## src/rtl/vga_pkg.sv

```systemverilog
// Shared VGA timing defaults, total-period derivation and the coordinate type.
package vga_pkg;

   localparam int COORD_W = 10;

   localparam int H_ACTIVE_DEF = 640;
   localparam int H_FP_DEF     = 16;
   localparam int H_SYNC_DEF   = 96;
   localparam int H_BP_DEF     = 48;

   localparam int V_ACTIVE_DEF = 480;
   localparam int V_FP_DEF     = 10;
   localparam int V_SYNC_DEF   = 2;
   localparam int V_BP_DEF     = 33;

   typedef logic [COORD_W-1:0] coord_t;

   function automatic int timing_total(input int active, input int fp,
                                       input int sync, input int bp);
      return active + fp + sync + bp;
   endfunction

   localparam int H_TOTAL_DEF = timing_total(H_ACTIVE_DEF, H_FP_DEF, H_SYNC_DEF, H_BP_DEF);
   localparam int V_TOTAL_DEF = timing_total(V_ACTIVE_DEF, V_FP_DEF, V_SYNC_DEF, V_BP_DEF);

endpackage

```

## src/rtl/vga_pix_tick.sv

```systemverilog
// Divide-by-2 pixel enable: high on every second clk, first high cycle
// ends at the second clk after reset release.
module vga_pix_tick (
   input  logic clk,
   input  logic rst_n,
   output logic tick
);

   always_ff @(posedge clk or negedge rst_n) begin
      if (!rst_n) tick <= 1'b0;
      else        tick <= ~tick;
   end

endmodule

```

## src/rtl/vga_sync_gen.sv

```systemverilog
// VGA sync/timing generator with registered, mutually aligned outputs.
// Optional feature: define VGA_CHECKER_EN for a 32x32 checkerboard on color_out.
module vga_sync_gen
   import vga_pkg::*;
#(
   parameter int H_ACTIVE = H_ACTIVE_DEF,
   parameter int H_FP     = H_FP_DEF,
   parameter int H_SYNC   = H_SYNC_DEF,
   parameter int H_BP     = H_BP_DEF,
   parameter int V_ACTIVE = V_ACTIVE_DEF,
   parameter int V_FP     = V_FP_DEF,
   parameter int V_SYNC   = V_SYNC_DEF,
   parameter int V_BP     = V_BP_DEF
) (
   input  logic               clk,
   input  logic               rst_n,
   output logic               hsync,
   output logic               vsync,
   output logic               video_on,
   output logic [COORD_W-1:0] pixel_x,
   output logic [COORD_W-1:0] pixel_y,
   output logic               color_out
);

   localparam int H_TOTAL = timing_total(H_ACTIVE, H_FP, H_SYNC, H_BP);
   localparam int V_TOTAL = timing_total(V_ACTIVE, V_FP, V_SYNC, V_BP);

   localparam coord_t H_LAST     = coord_t'(H_TOTAL - 1);
   localparam coord_t V_LAST     = coord_t'(V_TOTAL - 1);
   localparam coord_t H_ACT      = coord_t'(H_ACTIVE);
   localparam coord_t V_ACT      = coord_t'(V_ACTIVE);
   localparam coord_t HS_START   = coord_t'(H_ACTIVE + H_FP);
   localparam coord_t HS_END     = coord_t'(H_ACTIVE + H_FP + H_SYNC - 1);
   localparam coord_t VS_START   = coord_t'(V_ACTIVE + V_FP);
   localparam coord_t VS_END     = coord_t'(V_ACTIVE + V_FP + V_SYNC - 1);

   logic   tick;
   coord_t h_p0;
   coord_t v_p0;
   logic   hsync_p0;
   logic   vsync_p0;
   logic   video_p0;
   logic   color_p0;

   vga_pix_tick u_pix_tick (
      .clk   (clk),
      .rst_n (rst_n),
      .tick  (tick)
   );

   // Stage p0: raster counters, advanced only on pixel ticks
   always_ff @(posedge clk or negedge rst_n) begin
      if (!rst_n) begin
         h_p0 <= '0;
         v_p0 <= '0;
      end else if (tick) begin
         if (h_p0 == H_LAST) begin
            h_p0 <= '0;
            v_p0 <= (v_p0 == V_LAST) ? '0 : v_p0 + coord_t'(1);
         end else begin
            h_p0 <= h_p0 + coord_t'(1);
         end
      end
   end

   always_comb begin
      hsync_p0 = 1'b1;
      vsync_p0 = 1'b1;
      video_p0 = 1'b0;
      color_p0 = 1'b0;
      if (h_p0 >= HS_START && h_p0 <= HS_END) hsync_p0 = 1'b0;
      if (v_p0 >= VS_START && v_p0 <= VS_END) vsync_p0 = 1'b0;
      video_p0 = (h_p0 < H_ACT) && (v_p0 < V_ACT);
`ifdef VGA_CHECKER_EN
      color_p0 = video_p0 & ~(h_p0[5] ^ v_p0[5]);
`else
      color_p0 = video_p0;
`endif
   end

   // Stage p1: every output registered from the same (h,v) pair
   always_ff @(posedge clk or negedge rst_n) begin
      if (!rst_n) begin
         hsync     <= 1'b1;
         vsync     <= 1'b1;
         video_on  <= 1'b0;
         color_out <= 1'b0;
         pixel_x   <= '0;
         pixel_y   <= '0;
      end else begin
         hsync     <= hsync_p0;
         vsync     <= vsync_p0;
         video_on  <= video_p0;
         color_out <= color_p0;
         pixel_x   <= h_p0;
         pixel_y   <= v_p0;
      end
   end

endmodule

```

## config.mk

```make
export PLATFORM = asap7
export DESIGN_NAME = vga_sync_gen
export DESIGN_NICKNAME = d
export VERILOG_FILES = /design/src/rtl/vga_pkg.sv /design/src/rtl/vga_pix_tick.sv /design/src/rtl/vga_sync_gen.sv
export SDC_FILE = /design/constraint.sdc
export NUM_CORES = 1
export LEC_CHECK = 0
export ABC_CLOCK_PERIOD_IN_PS = 709
export BUFFER_PORTS_ARGS = -buffer_cell BUFx4_ASAP7_75t_R
export CORE_UTILIZATION = 50
export CORNER = TC
export DETAILED_ROUTE_END_ITERATION = 16
export PLACE_DENSITY = 0.72
export RECOVER_POWER = 100
export SYNTH_ARGS = -nofsm -noshare
export SYNTH_HDL_FRONTEND = slang
export SYNTH_SLANG_ARGS = --single-unit
```

## constraint.sdc

```tcl
# times in ps, capacitances in fF
create_clock -name clk -period 709 [get_ports clk]
set_clock_uncertainty 20 [all_clocks]
set_input_delay 141.8 -clock clk [delete_from_list [all_inputs] [get_ports clk]]
set_output_delay 141.8 -clock clk [all_outputs]
set_load 1 [all_outputs]
```

==> flow_metrics.py, run 1 <==
metrics = {
    "outcome": {
        "status": "completed",
    },
    "global_routing": {
        "globalRouteOverflowTotal": 0,
        "grt_pass1_wl_um": 607,
        "grt_pass1_vias": 1298,
        "grt_max_degree": 45,
        "track_usage_pct": 5.57,
    },
    "critical_path": {
        "cp.required_ps": 725,
        "arrival_ps": 362,
        "critical_path.max_stage_delay_ps": 83,
        "critPathMaxFanout": 10,
        "slowest_stage": "DFFASRHQNx1",
        "critPathLaunchType": "flip-flop",
        "timing.critical_path.to_type": "flip-flop",
        "crit_chain": "OR5x1 -> OR5x1 -> OR5x1 -> XNOR2x1",
        "crit_path_frequent_cell": "OR5x1",
        "crit_type": "reg2reg",
    },
    "yosys": {
        "synth.distinct_cells": 23,
        "avgSynthCellArea_um2": 0.163,
        "synth-seq-cells": 44,
        "netlist_area_um2": 26.2,
        "syn_inst": 161,
        "ys_warn_count": 1,
        "ys_seq_area_share_pct": 63.6,
    },
    "sta": {
        "slew_violations": 0,
        "setup_viol_count_final": 0,
        "rsz0062_at_grt": "no",
        "worst_pin_slew_ps": 192,
        "max-slew-margin-rel_pct": 39.9,
        "hold_violations": 0,
        "fmax_mhz": 2890,
        "finalCritPeriodShare_pct": 48.8,
        "timing.setup.tns_ps": 0,
        "finalCriticalPeriod_ps": 346,
    },
    "floorplanning": {
        "rows": 26,
        "die_area_um2": 85.4,
        "die_h_um": 9.24,
        "die_w_um": 9.24,
        "start_util_pct": 52.0,
        "core_area_um2": 50.4,
        "ios": 26,
    },
    "clock_network": {
        "clockRootBuffer": "BUFx2",
        "insertion_delay_ps": 55,
        "cts_resized": 0,
        "cts_buffers": 5,
        "clockBufferDepth": 2,
        "clk_pin_slew_ps": 40,
        "cts_tree": "done",
        "cts-hold-fix-buffers": 0,
        "postCtsSetupRepairBufs": 0,
        "cts_num_sinks": 44,
        "htreeDepth": 2,
    },
    "drt": {
        "antenna_left": 0,
        "m4_length_um": 28,
        "wirelength_m2_um": 143,
        "drt_wl_total_um": 353,
        "wl_per_cell_um": 1.23,
        "dr_wl_m3_um": 166,
        "drt-pass1-iter-count": 4,
        "vias_per_cell": 5.40,
        "num_vias": 1545,
        "drc_errors": 0,
        "drt_iter0_markers": 34,
    },
    "pwr": {
        "vdd_drop_max_uv": 769,
        "pwr_density_cell_mw_per_mm2": 2550,
        "power_leakage_nw": 24.1,
    },
    "placement": {
        "place_congestion": 0.500,
        "dp_cells": 278,
        "place_hpwl_um": 264,
        "io_buffers": 25,
    },
    "layout": {
        "num_antenna_cells": 0,
        "utilization_pct": 64.7,
        "drive_above_1_share_pct": 22.6,
        "stdcell_count": 286,
        "nFillCells": 277,
        "layout.nets": 235,
        "syn_to_final_growth_pct": 24.4,
    },
    "worst_hold_path": {
        "hold_path_class": "reg2reg",
    },
    "run": {
        "maxCapViolCount": 0,
    },
}
[sequential cells by signal, indices dropped and copies added, names as in the netlist]
signal / cells
pixel_x: 10
v_p0: 10
pixel_y: 10
hsync: 1
h_p0: 10
color_out: 1
u_pix_tick.tick: 1
vsync: 1
[kinds of logic (layout without fill, tap and decap cells)]
group | after synthesis | count (layout) | synth area share [%]
other | 1 | 44 | 0.167
DFF | 44 | 44 | 63.6
and+or+nand+nor | 41 | 41 | 15.0
xor gates and xnor gates | 10 | 10 | 6.28
buffers and inverters | 50 | 80 | 8.73
AOI/OAI and AO/OA | 15 | 15 | 6.17
[path summary, 6_finish.rpt]
path                                      start          to  slack (ps)  depth (start not counted)
worst max-delay path            u_pix_tick.tick     v_p0[5]         363                          4
worst min-delay path                    v_p0[9]  pixel_y[9]          36                          1
worst max register to register  u_pix_tick.tick     v_p0[5]         363                          4
worst min register to register          v_p0[9]  pixel_y[9]          36                          1
max in group asynchronous                 rst_n       vsync         486                          1
min in group asynchronous                 rst_n  pixel_y[6]          93                          1
[final cells by class]
class / count / area, um2 / share of cell area, %
tie: 44 / 1.92 / 5.90
multi-input combinational: 66 / 7.20 / 22.1
clock buffer: 6 / 0.539 / 1.65
tap: 52 / 1.52 / 4.65
timing repair buffer: 25 / 2.52 / 7.73
inverter: 47 / 2.06 / 6.30
clock inverter: 2 / 0.175 / 0.536
sequential: 44 / 16.7 / 51.1
[Yosys cell counts]
master       count  share of area [%]
XOR2x2           1               0.61
OA21x2           3                1.2
NOR2x1           6                2.0
AND5x1           2               0.89
XNOR2x1          3                2.0
OR3x1            9                3.0
INVx1           47                7.8
TIEHIx1          1               0.17
OR5x1            6                2.7
AND2x2           5                1.7
AOI22x1          1               0.56
OAI21x1          4                1.8
OR4x1            7                2.7
NAND2x1          1               0.33
AND4x1           1               0.39
OA211x2          3                1.3
AO21x1           4                1.3
DFFASRHQNx1     44                 64
AND3x1           2               0.67
OR2x2            2               0.67
BUFx3            1               0.33
XNOR2x2          6                3.7
BUFx2            2               0.56
[where the power goes]
group | total (mW) | leakage (nW) | internal, mW | switching [mW]
registers | 0.0433 | 6.72 | 0.0433 | 0
logic | 0.00312 | 16.6 | 0.0000790 | 0.00302
clock network | 0.0369 | 0.784 | 0.0134 | 0.0235
total | 0.0833 | 24.1 | 0.0568 | 0.0265
[cell usage in the layout (no fill, tap or decap)]
cell,Yosys,layout
AND4x1,1,1
AND3x1,2,2
OR4x1,7,7
OA211x2,3,3
XOR2x2,1,1
INVx3,0,1
AND2x2,5,5
BUFx4,0,24
OA21x2,3,3
AND5x1,2,2
INVx1,47,47
BUFx2,2,6
OAI21x1,4,4
XNOR2x2,6,6
INVx5,0,1
OR5x1,6,6
NOR2x1,6,6
XNOR2x1,3,3
AO21x1,4,4
TIEHIx1,1,44
NAND2x1,1,1
BUFx8,0,1
AOI22x1,1,1
OR3x1,9,9
DFFASRHQNx1,44,44
OR2x2,2,2
[worst max-delay path: cells and delay by family, from the launching register on]
| kind | cells | cell delay (ps) |
|---|---|---|
| xor+xnor | 1 | 14 |
| flops | 1 | 83 |
| simple gates | 3 | 207 |
[routing by layer]
metal | vias to the layer above | GRT usage [%] | part of all wire [%]
M1 | 599 | - | -
M2 | 839 | 14.0 | 41
M3 | 91 | 9.35 | 47
M4 | 16 | 1.70 | 7.9
M5 | 0 | 2.71 | 4.2
M6 | 0 | 0 | 0
M7 | - | 0 | 0
[through the flow]
step | area [um2] | hold WS, ps | setup WS (ps) | total power [mW]
final | 32.6 | 35.6 | 363 | 0.0833
after CTS | 32.6 | 35.6 | 364 | 0.0841
after floorplan | 28.1 | 37.2 | 389 | 0.0466
after detailed placement | 31.9 | 40.2 | 369 | 0.0481
after global routing | 32.6 | 37.3 | 353 | 0.0865
after global placement | 31.9 | 38.9 | 370 | 0.0481
Note: power is estimated with default switching activity, not from simulation.
==> run 2, diff against run 1 <==
--- a/config.mk
+++ b/config.mk
@@ -5,12 +5,13 @@
 export SDC_FILE = /design/constraint.sdc
 export NUM_CORES = 1
 export LEC_CHECK = 0
-export ABC_CLOCK_PERIOD_IN_PS = 709
+export ABC_AREA = 1
+export ABC_CLOCK_PERIOD_IN_PS = 350
 export BUFFER_PORTS_ARGS = -buffer_cell BUFx4_ASAP7_75t_R
 export CORE_UTILIZATION = 50
 export CORNER = TC
 export DETAILED_ROUTE_END_ITERATION = 16
-export PLACE_DENSITY = 0.72
+export PLACE_DENSITY = 0.71
 export RECOVER_POWER = 100
 export SYNTH_ARGS = -nofsm -noshare
 export SYNTH_HDL_FRONTEND = slang
==> constraint.sdc (replaced) <==
# times in ps, capacitances in fF
create_clock -name clk -period 350 [get_ports clk]
set_clock_uncertainty 20 [all_clocks]
set_input_delay 70 -clock clk [delete_from_list [all_inputs] [get_ports clk]]
set_output_delay 70 -clock clk [all_outputs]
set_load 1 [all_outputs]
==> run 2 against run 1 <==
  * Die area grew 22%
  * Largest cell class unchanged
  * Fmax grew 18%
  * Utilization shrank 5.0 points
  * Count of clock-buffer cells in the layout grew 1
  * Via count grew 25%
  * Largest power group unchanged
  * Setup slack lost 310 ps
  * Critical endpoint is now v_p0[4]
  * Design area grew 21%
  * Area after synthesis grew 28%
==> flow_metrics.py, run 2 <==
metrics = {
    "critical_path": {
        "path_delay_family": "simple AND/OR/NAND/NOR gates",
        "cp.required_ps": 369,
        "arrival_ps": 312,
        "worstPathBufferInverterCount": 1,
        "timing.rr.end": "v_p0[4]",
        "reg2reg_slack_ps": 57,
        "slowest_stage": "DFFASRHQNx1",
        "critical_path.max_stage_delay_ps": 89,
        "crit_type": "reg2reg",
        "crit_start": "h_p0[4]",
        "critPathMaxFanout": 8,
        "rr_worst_depth": 6,
        "r2r-start": "h_p0[4]",
        "crit_chain": "INVx1 -> NAND2x1 -> NOR2x2 -> NAND3x2 -> NOR2x1 -> XOR2x2",
        "timing.critical_path.to_type": "flip-flop",
        "critPathLaunchType": "flip-flop",
        "cp_num_cells": 6,
    },
    "layout": {
        "syn_to_final_growth_pct": 17.4,
        "drive_above_1_share_pct": 23.3,
        "nFillCells": 370,
        "num_antenna_cells": 0,
        "layout.nets": 293,
        "mostFrequentLayoutCells": "49 x INVx1, 44 x DFFASRHQNx1, 44 x TIEHIx1",
        "fin_area_um2": 39.4,
        "seqCellArea_um2": 16.7,
        "multi_input_area_um2": 13.5,
        "final_common_cell": "INVx1",
    },
    "clock_network": {
        "htreeDepth": 2,
        "cts-hold-fix-buffers": 0,
        "cts_buffers": 5,
        "cts_resized": 0,
        "clockRootBuffer": "BUFx2",
        "cts_num_sinks": 44,
        "postCtsSetupRepairBufs": 0,
        "clockBufferDepth": 2,
        "cts_tree": "done",
        "insertion_delay_ps": 55,
        "clk_pin_slew_ps": 40,
    },
    "placement": {
        "io_buffers": 25,
        "placed_cell_area_um2": 39.1,
        "dp_slack_ps": 78.0,
        "place_congestion": 0.565,
        "place_hpwl_um": 385,
    },
    "sta": {
        "hold_slack_ps": 27.2,
        "finalWorstSetupSlack_ps": 56.7,
        "finalCriticalPeriod_ps": 293,
        "max-slew-margin-rel_pct": 41.1,
        "timing.setup.tns_ps": 0,
        "finalCritPeriodShare_pct": 83.8,
        "worst_pin_slew_ps": 189,
        "setup_viol_count_final": 0,
        "slew_violations": 0,
        "rsz0062_at_grt": "no",
        "fmax_mhz": 3410,
        "hold_violations": 0,
    },
    "yosys": {
        "netlist_area_um2": 33.6,
        "syn_inst": 220,
        "synth_largest_area_cell": "DFFASRHQNx1",
        "synth_common_cells": "44 x DFFASRHQNx1, 44 x INVx1, 22 x NOR2x1",
        "synthArstFlopShare_pct": 100,
        "synth_ff_type": "DFFASRHQNx1",
        "ys_seq_area_share_pct": 49.7,
        "ys_warn_count": 1,
        "synth-seq-cells": 44,
        "avgSynthCellArea_um2": 0.153,
        "synth.distinct_cells": 29,
        "synth_top_area_share_pct": 49.7,
        "yosys-top-cells-area": "DFFASRHQNx1 50%, INVx1 5.7%, NOR2x1 5.7%",
    },
    "floorplanning": {
        "die_h_um": 10.2,
        "rows": 30,
        "ios": 26,
        "die_area_um2": 104,
        "core_area_um2": 66.0,
        "die_w_um": 10.2,
        "start_util_pct": 50.8,
    },
    "pwr": {
        "pwr-share-clk_pct": 45.2,
        "p_comb_share_pct": 3.7,
        "vdd_drop_max_uv": 1540,
        "pwr-share-seq_pct": 51.1,
        "power_leakage_nw": 29.9,
        "power.share.switching_pct": 31.0,
        "pwr_density_cell_mw_per_mm2": 4350,
        "internal-power_mw": 0.118,
        "switchingPower_mw": 0.0532,
    },
    "drt": {
        "drt_iter0_markers": 29,
        "antenna_left": 0,
        "m4_length_um": 49,
        "num_vias": 1937,
        "drt-pass1-iter-count": 2,
        "wirelength_m2_um": 190,
        "vias_per_cell": 5.50,
        "routed.top_layer": "M5",
        "drc_errors": 0,
        "wl_per_cell_um": 1.39,
        "dr_wl_m3_um": 233,
        "drt_wl_total_um": 489,
    },
    "global_routing": {
        "globalRouteOverflowTotal": 0,
        "track_usage_pct": 6.28,
        "grt_max_degree": 45,
        "grt_pass1_vias": 1811,
        "grt_pass1_wl_um": 811,
    },
    "worst_hold_path": {
        "hold_path_class": "in2async",
    },
    "outcome": {
        "status": "completed",
    },
    "run": {
        "maxCapViolCount": 0,
    },
}
run 2: layout make-up:
| cell class | instances | area share [%] |
|---|---|---|
| sequential | 44 | 42.3 |
| multi-input combinational | 119 | 34.2 |
| timing repair buffer | 26 | 6.58 |
| inverter | 51 | 5.81 |
| tie | 44 | 4.88 |
| tap | 60 | 4.44 |
| clock buffer | 7 | 1.63 |
| clock inverter | 1 | 0.185 |
run 2: metal layers:
metal / up-vias / track usage, %
M1: 752 / -
M2: 1065 / 14.5
M3: 102 / 12.1
M4: 18 / 2.22
M5: 0 / 2.02
M6: 0 / 0
M7: - / 0
run 2: worst register-to-register path: cells and delay by family (launching register included):
| kind | cells | stage delay [ps] |
|---|---|---|
| flops | 1 | 89 |
| buf+inv | 1 | 37 |
| simple gates | 4 | 97 |
| xor+xnor | 1 | 35 |
run 2: how the worst max path moves through the flow:
stage and endpoint:
2_1_floorplan v_p0[4], 3_3_place_gp v_p0[6], 3_5_place_dp v_p0[4], 4_1_cts v_p0[4]
5_1_grt v_p0[4], 6_report v_p0[4]
run 2: metrics by stage:
| stage | cells | power (mW) | util (%) |
|---|---|---|---|
| 6_report | 352 | 0.172 | 59.7 |
| 5_1_grt | 352 | 0.177 | 59.7 |
| 4_1_cts | 352 | 0.173 | 60.4 |
| 3_5_place_dp | 344 | 0.0976 | 59.3 |
| 3_3_place_gp | 344 | 0.0975 | 59.3 |
| 2_1_floorplan | 263 | 0.0944 | - |
run 2: kinds of logic after synthesis:
group / after synthesis / synth area share (%)
XOR/XNOR: 11 / 5.25
buffers and inverters: 56 / 9.21
AO/OA/AOI/OAI: 22 / 7.38
other: 1 / 0.130
AND/OR/NAND/NOR: 86 / 28.4
flip-flops: 44 / 49.7
run 2: power groups by stage:
stage,Clock [mW],Sequential [mW],Combinational [mW]
3_5_place_dp,0,0.0911,0.00647
6_report,0.0775,0.0877,0.00636
4_1_cts,0.0787,0.0876,0.00645
3_3_place_gp,0,0.0911,0.00642
5_1_grt,0.0827,0.0876,0.00705
2_1_floorplan,0,0.0911,0.00330
==> run 3, diff against run 2 <==
--- a/config.mk
+++ b/config.mk
@@ -6,7 +6,7 @@
 export NUM_CORES = 1
 export LEC_CHECK = 0
 export ABC_AREA = 1
-export ABC_CLOCK_PERIOD_IN_PS = 350
+export ABC_CLOCK_PERIOD_IN_PS = 295
 export BUFFER_PORTS_ARGS = -buffer_cell BUFx4_ASAP7_75t_R
 export CORE_UTILIZATION = 50
 export CORNER = TC
==> constraint.sdc (replaced) <==
# times in ps, capacitances in fF
create_clock -name clk -period 295 [get_ports clk]
set_clock_uncertainty 20 [all_clocks]
set_input_delay 59 -clock clk [delete_from_list [all_inputs] [get_ports clk]]
set_output_delay 59 -clock clk [all_outputs]
set_load 1 [all_outputs]
==> run 3 against run 2 <==
  * Global-route usage hardly changed
  * Non-clock buffer count rose by 6
  * Largest power group unchanged
  * Flip-flop and latch count is the same
  * Count of clock-buffer cells in the layout did not move
  * Hold slack improved by 5.6 ps
  * Clock power grew 21%
  * Die area did not move
==> flow_metrics.py, run 3 (synthesized netlist as in run 2, its figures left out) <==
metrics = {
    "placement": {
        "io_buffers": 25,
        "place_congestion": 0.521,
        "place_hpwl_um": 376,
        "dp_slack_ps": 33.6,
    },
    "floorplanning": {
        "ios": 26,
        "die_h_um": 10.2,
        "die_area_um2": 104,
        "rows": 30,
        "start_util_pct": 50.8,
        "core_area_um2": 66.0,
        "die_w_um": 10.2,
    },
    "layout": {
        "utilization_pct": 60.6,
        "num_antenna_cells": 0,
        "mostFrequentLayoutCells": "46 x INVx1, 44 x DFFASRHQNx1, 44 x TIEHIx1",
        "syn_to_final_growth_pct": 19.1,
        "layout.nets": 299,
        "final_common_cell": "INVx1",
        "nFillCells": 389,
        "drive_above_1_share_pct": 26.2,
    },
    "sta": {
        "finalCriticalPeriod_ps": 271,
        "max-slew-margin-rel_pct": 39.8,
        "rsz0062_at_grt": "no",
        "slew_violations": 0,
        "worst_pin_slew_ps": 193,
        "hold_violations": 0,
        "setup_viol_count_final": 0,
        "timing.setup.tns_ps": 0,
        "finalWorstSetupSlack_ps": 24.3,
        "fmax_mhz": 3690,
        "finalCritPeriodShare_pct": 91.8,
    },
    "pwr": {
        "vdd_drop_max_uv": 2020,
        "pwr_density_cell_mw_per_mm2": 5130,
        "power_leakage_nw": 31.0,
        "p_total_mw": 0.205,
    },
    "global_routing": {
        "grt_pass1_vias": 1784,
        "grt_max_degree": 45,
        "grt_pass1_wl_um": 827,
        "track_usage_pct": 6.32,
        "globalRouteOverflowTotal": 0,
    },
    "critical_path": {
        "critPathLaunchType": "flip-flop",
        "timing.rr.end": "h_p0[9]",
        "reg2reg_slack_ps": 24,
        "rr_worst_depth": 8,
        "r2r-start": "h_p0[0]",
        "arrival_ps": 290,
        "critPathCapture": "h_p0[9]",
        "cp.required_ps": 314,
        "crit_start": "h_p0[0]",
        "critPathMaxFanout": 4,
        "timing.critical_path.to_type": "flip-flop",
        "crit_type": "reg2reg",
    },
    "clock_network": {
        "cts_resized": 0,
        "clockBufferDepth": 2,
        "htreeDepth": 2,
        "cts_num_sinks": 44,
        "cts_buffers": 5,
        "clk_pin_slew_ps": 41,
        "insertion_delay_ps": 55,
        "clockRootBuffer": "BUFx2",
        "cts_tree": "done",
    },
    "drt": {
        "drt-pass1-iter-count": 2,
        "dr_wl_m3_um": 234,
        "antenna_left": 0,
        "wl_per_cell_um": 1.36,
        "num_vias": 1969,
        "drt_wl_total_um": 486,
        "wirelength_m2_um": 196,
        "drt_iter0_markers": 22,
        "m4_length_um": 37,
        "vias_per_cell": 5.50,
        "drc_errors": 0,
    },
    "outcome": {
        "status": "completed",
    },
    "run": {
        "maxCapViolCount": 0,
    },
    "worst_hold_path": {
        "hold_path_class": "in2async",
    },
}
## run 3: worst max-delay path: stages (launching register included)
cell,delay (ps)
DFFASRHQNx1,84
NOR2x1,22
NAND2x1,34
NOR2x2,28
INVx3,14
NOR2x1,15
INVx1,14
NAND2x1,11
NOR2x1,11
## run 3: metal layers
layer	track usage (%)	part of all wire, %
M2	14.7	40
M3	12.0	48
M4	2.26	7.6
M5	2.10	3.5
M6	0	0
M7	0	0
## run 3: final cells by class
| class | count | area [um2] | area share [%] |
|---|---|---|---|
| Clock buffer | 7 | 0.642 | 1.60 |
| Clock inverter | 1 | 0.0729 | 0.182 |
| Inverter | 51 | 2.35 | 5.87 |
| Multi-Input combinational cell | 119 | 13.5 | 33.8 |
| Sequential cell | 44 | 16.7 | 41.7 |
| Tap cell | 60 | 1.75 | 4.37 |
| Tie cell | 44 | 1.92 | 4.81 |
| Timing Repair Buffer | 32 | 3.05 | 7.62 |
## run 3: power by group
part           internal, mW  leakage [nW]  total [mW]  switching, mW
logic              0.000358          23.5     0.00778        0.00740
clock network        0.0362         0.793      0.0934         0.0571
registers             0.104          6.72       0.104              0
total                 0.141          31.0       0.205         0.0645
## run 3: repair_timing
| item | 4_1_cts | 5_1_grt |
|---|---|---|
| hold buffers | 1 | 0 |
| hold endpoints to repair | 39 | 0 |
| setup buffers | 0 | 0 |
## run 3: per-stage QoR
stage	hold slack, ps	instances	cell area, um2
4_1_cts	13.9	358	40.4
3_3_place_gp	42.8	349	39.6
2_1_floorplan	12.3	263	35.5
5_1_grt	35.6	358	40.0
6_report	32.8	358	40.0
3_5_place_dp	43.6	349	39.6
## run 3: worst min path at each step
stage            start         end  slack (ps)  cells past startpoint
3_3_place_gp   h_p0[4]  pixel_x[4]          43                      1
3_5_place_dp   h_p0[4]  pixel_x[4]          44                      1
2_1_floorplan    rst_n       hsync          12                      0
4_1_cts          rst_n  pixel_x[2]          14                      2
6_report         rst_n  pixel_x[4]          33                      2
5_1_grt          rst_n  pixel_x[4]          36                      2
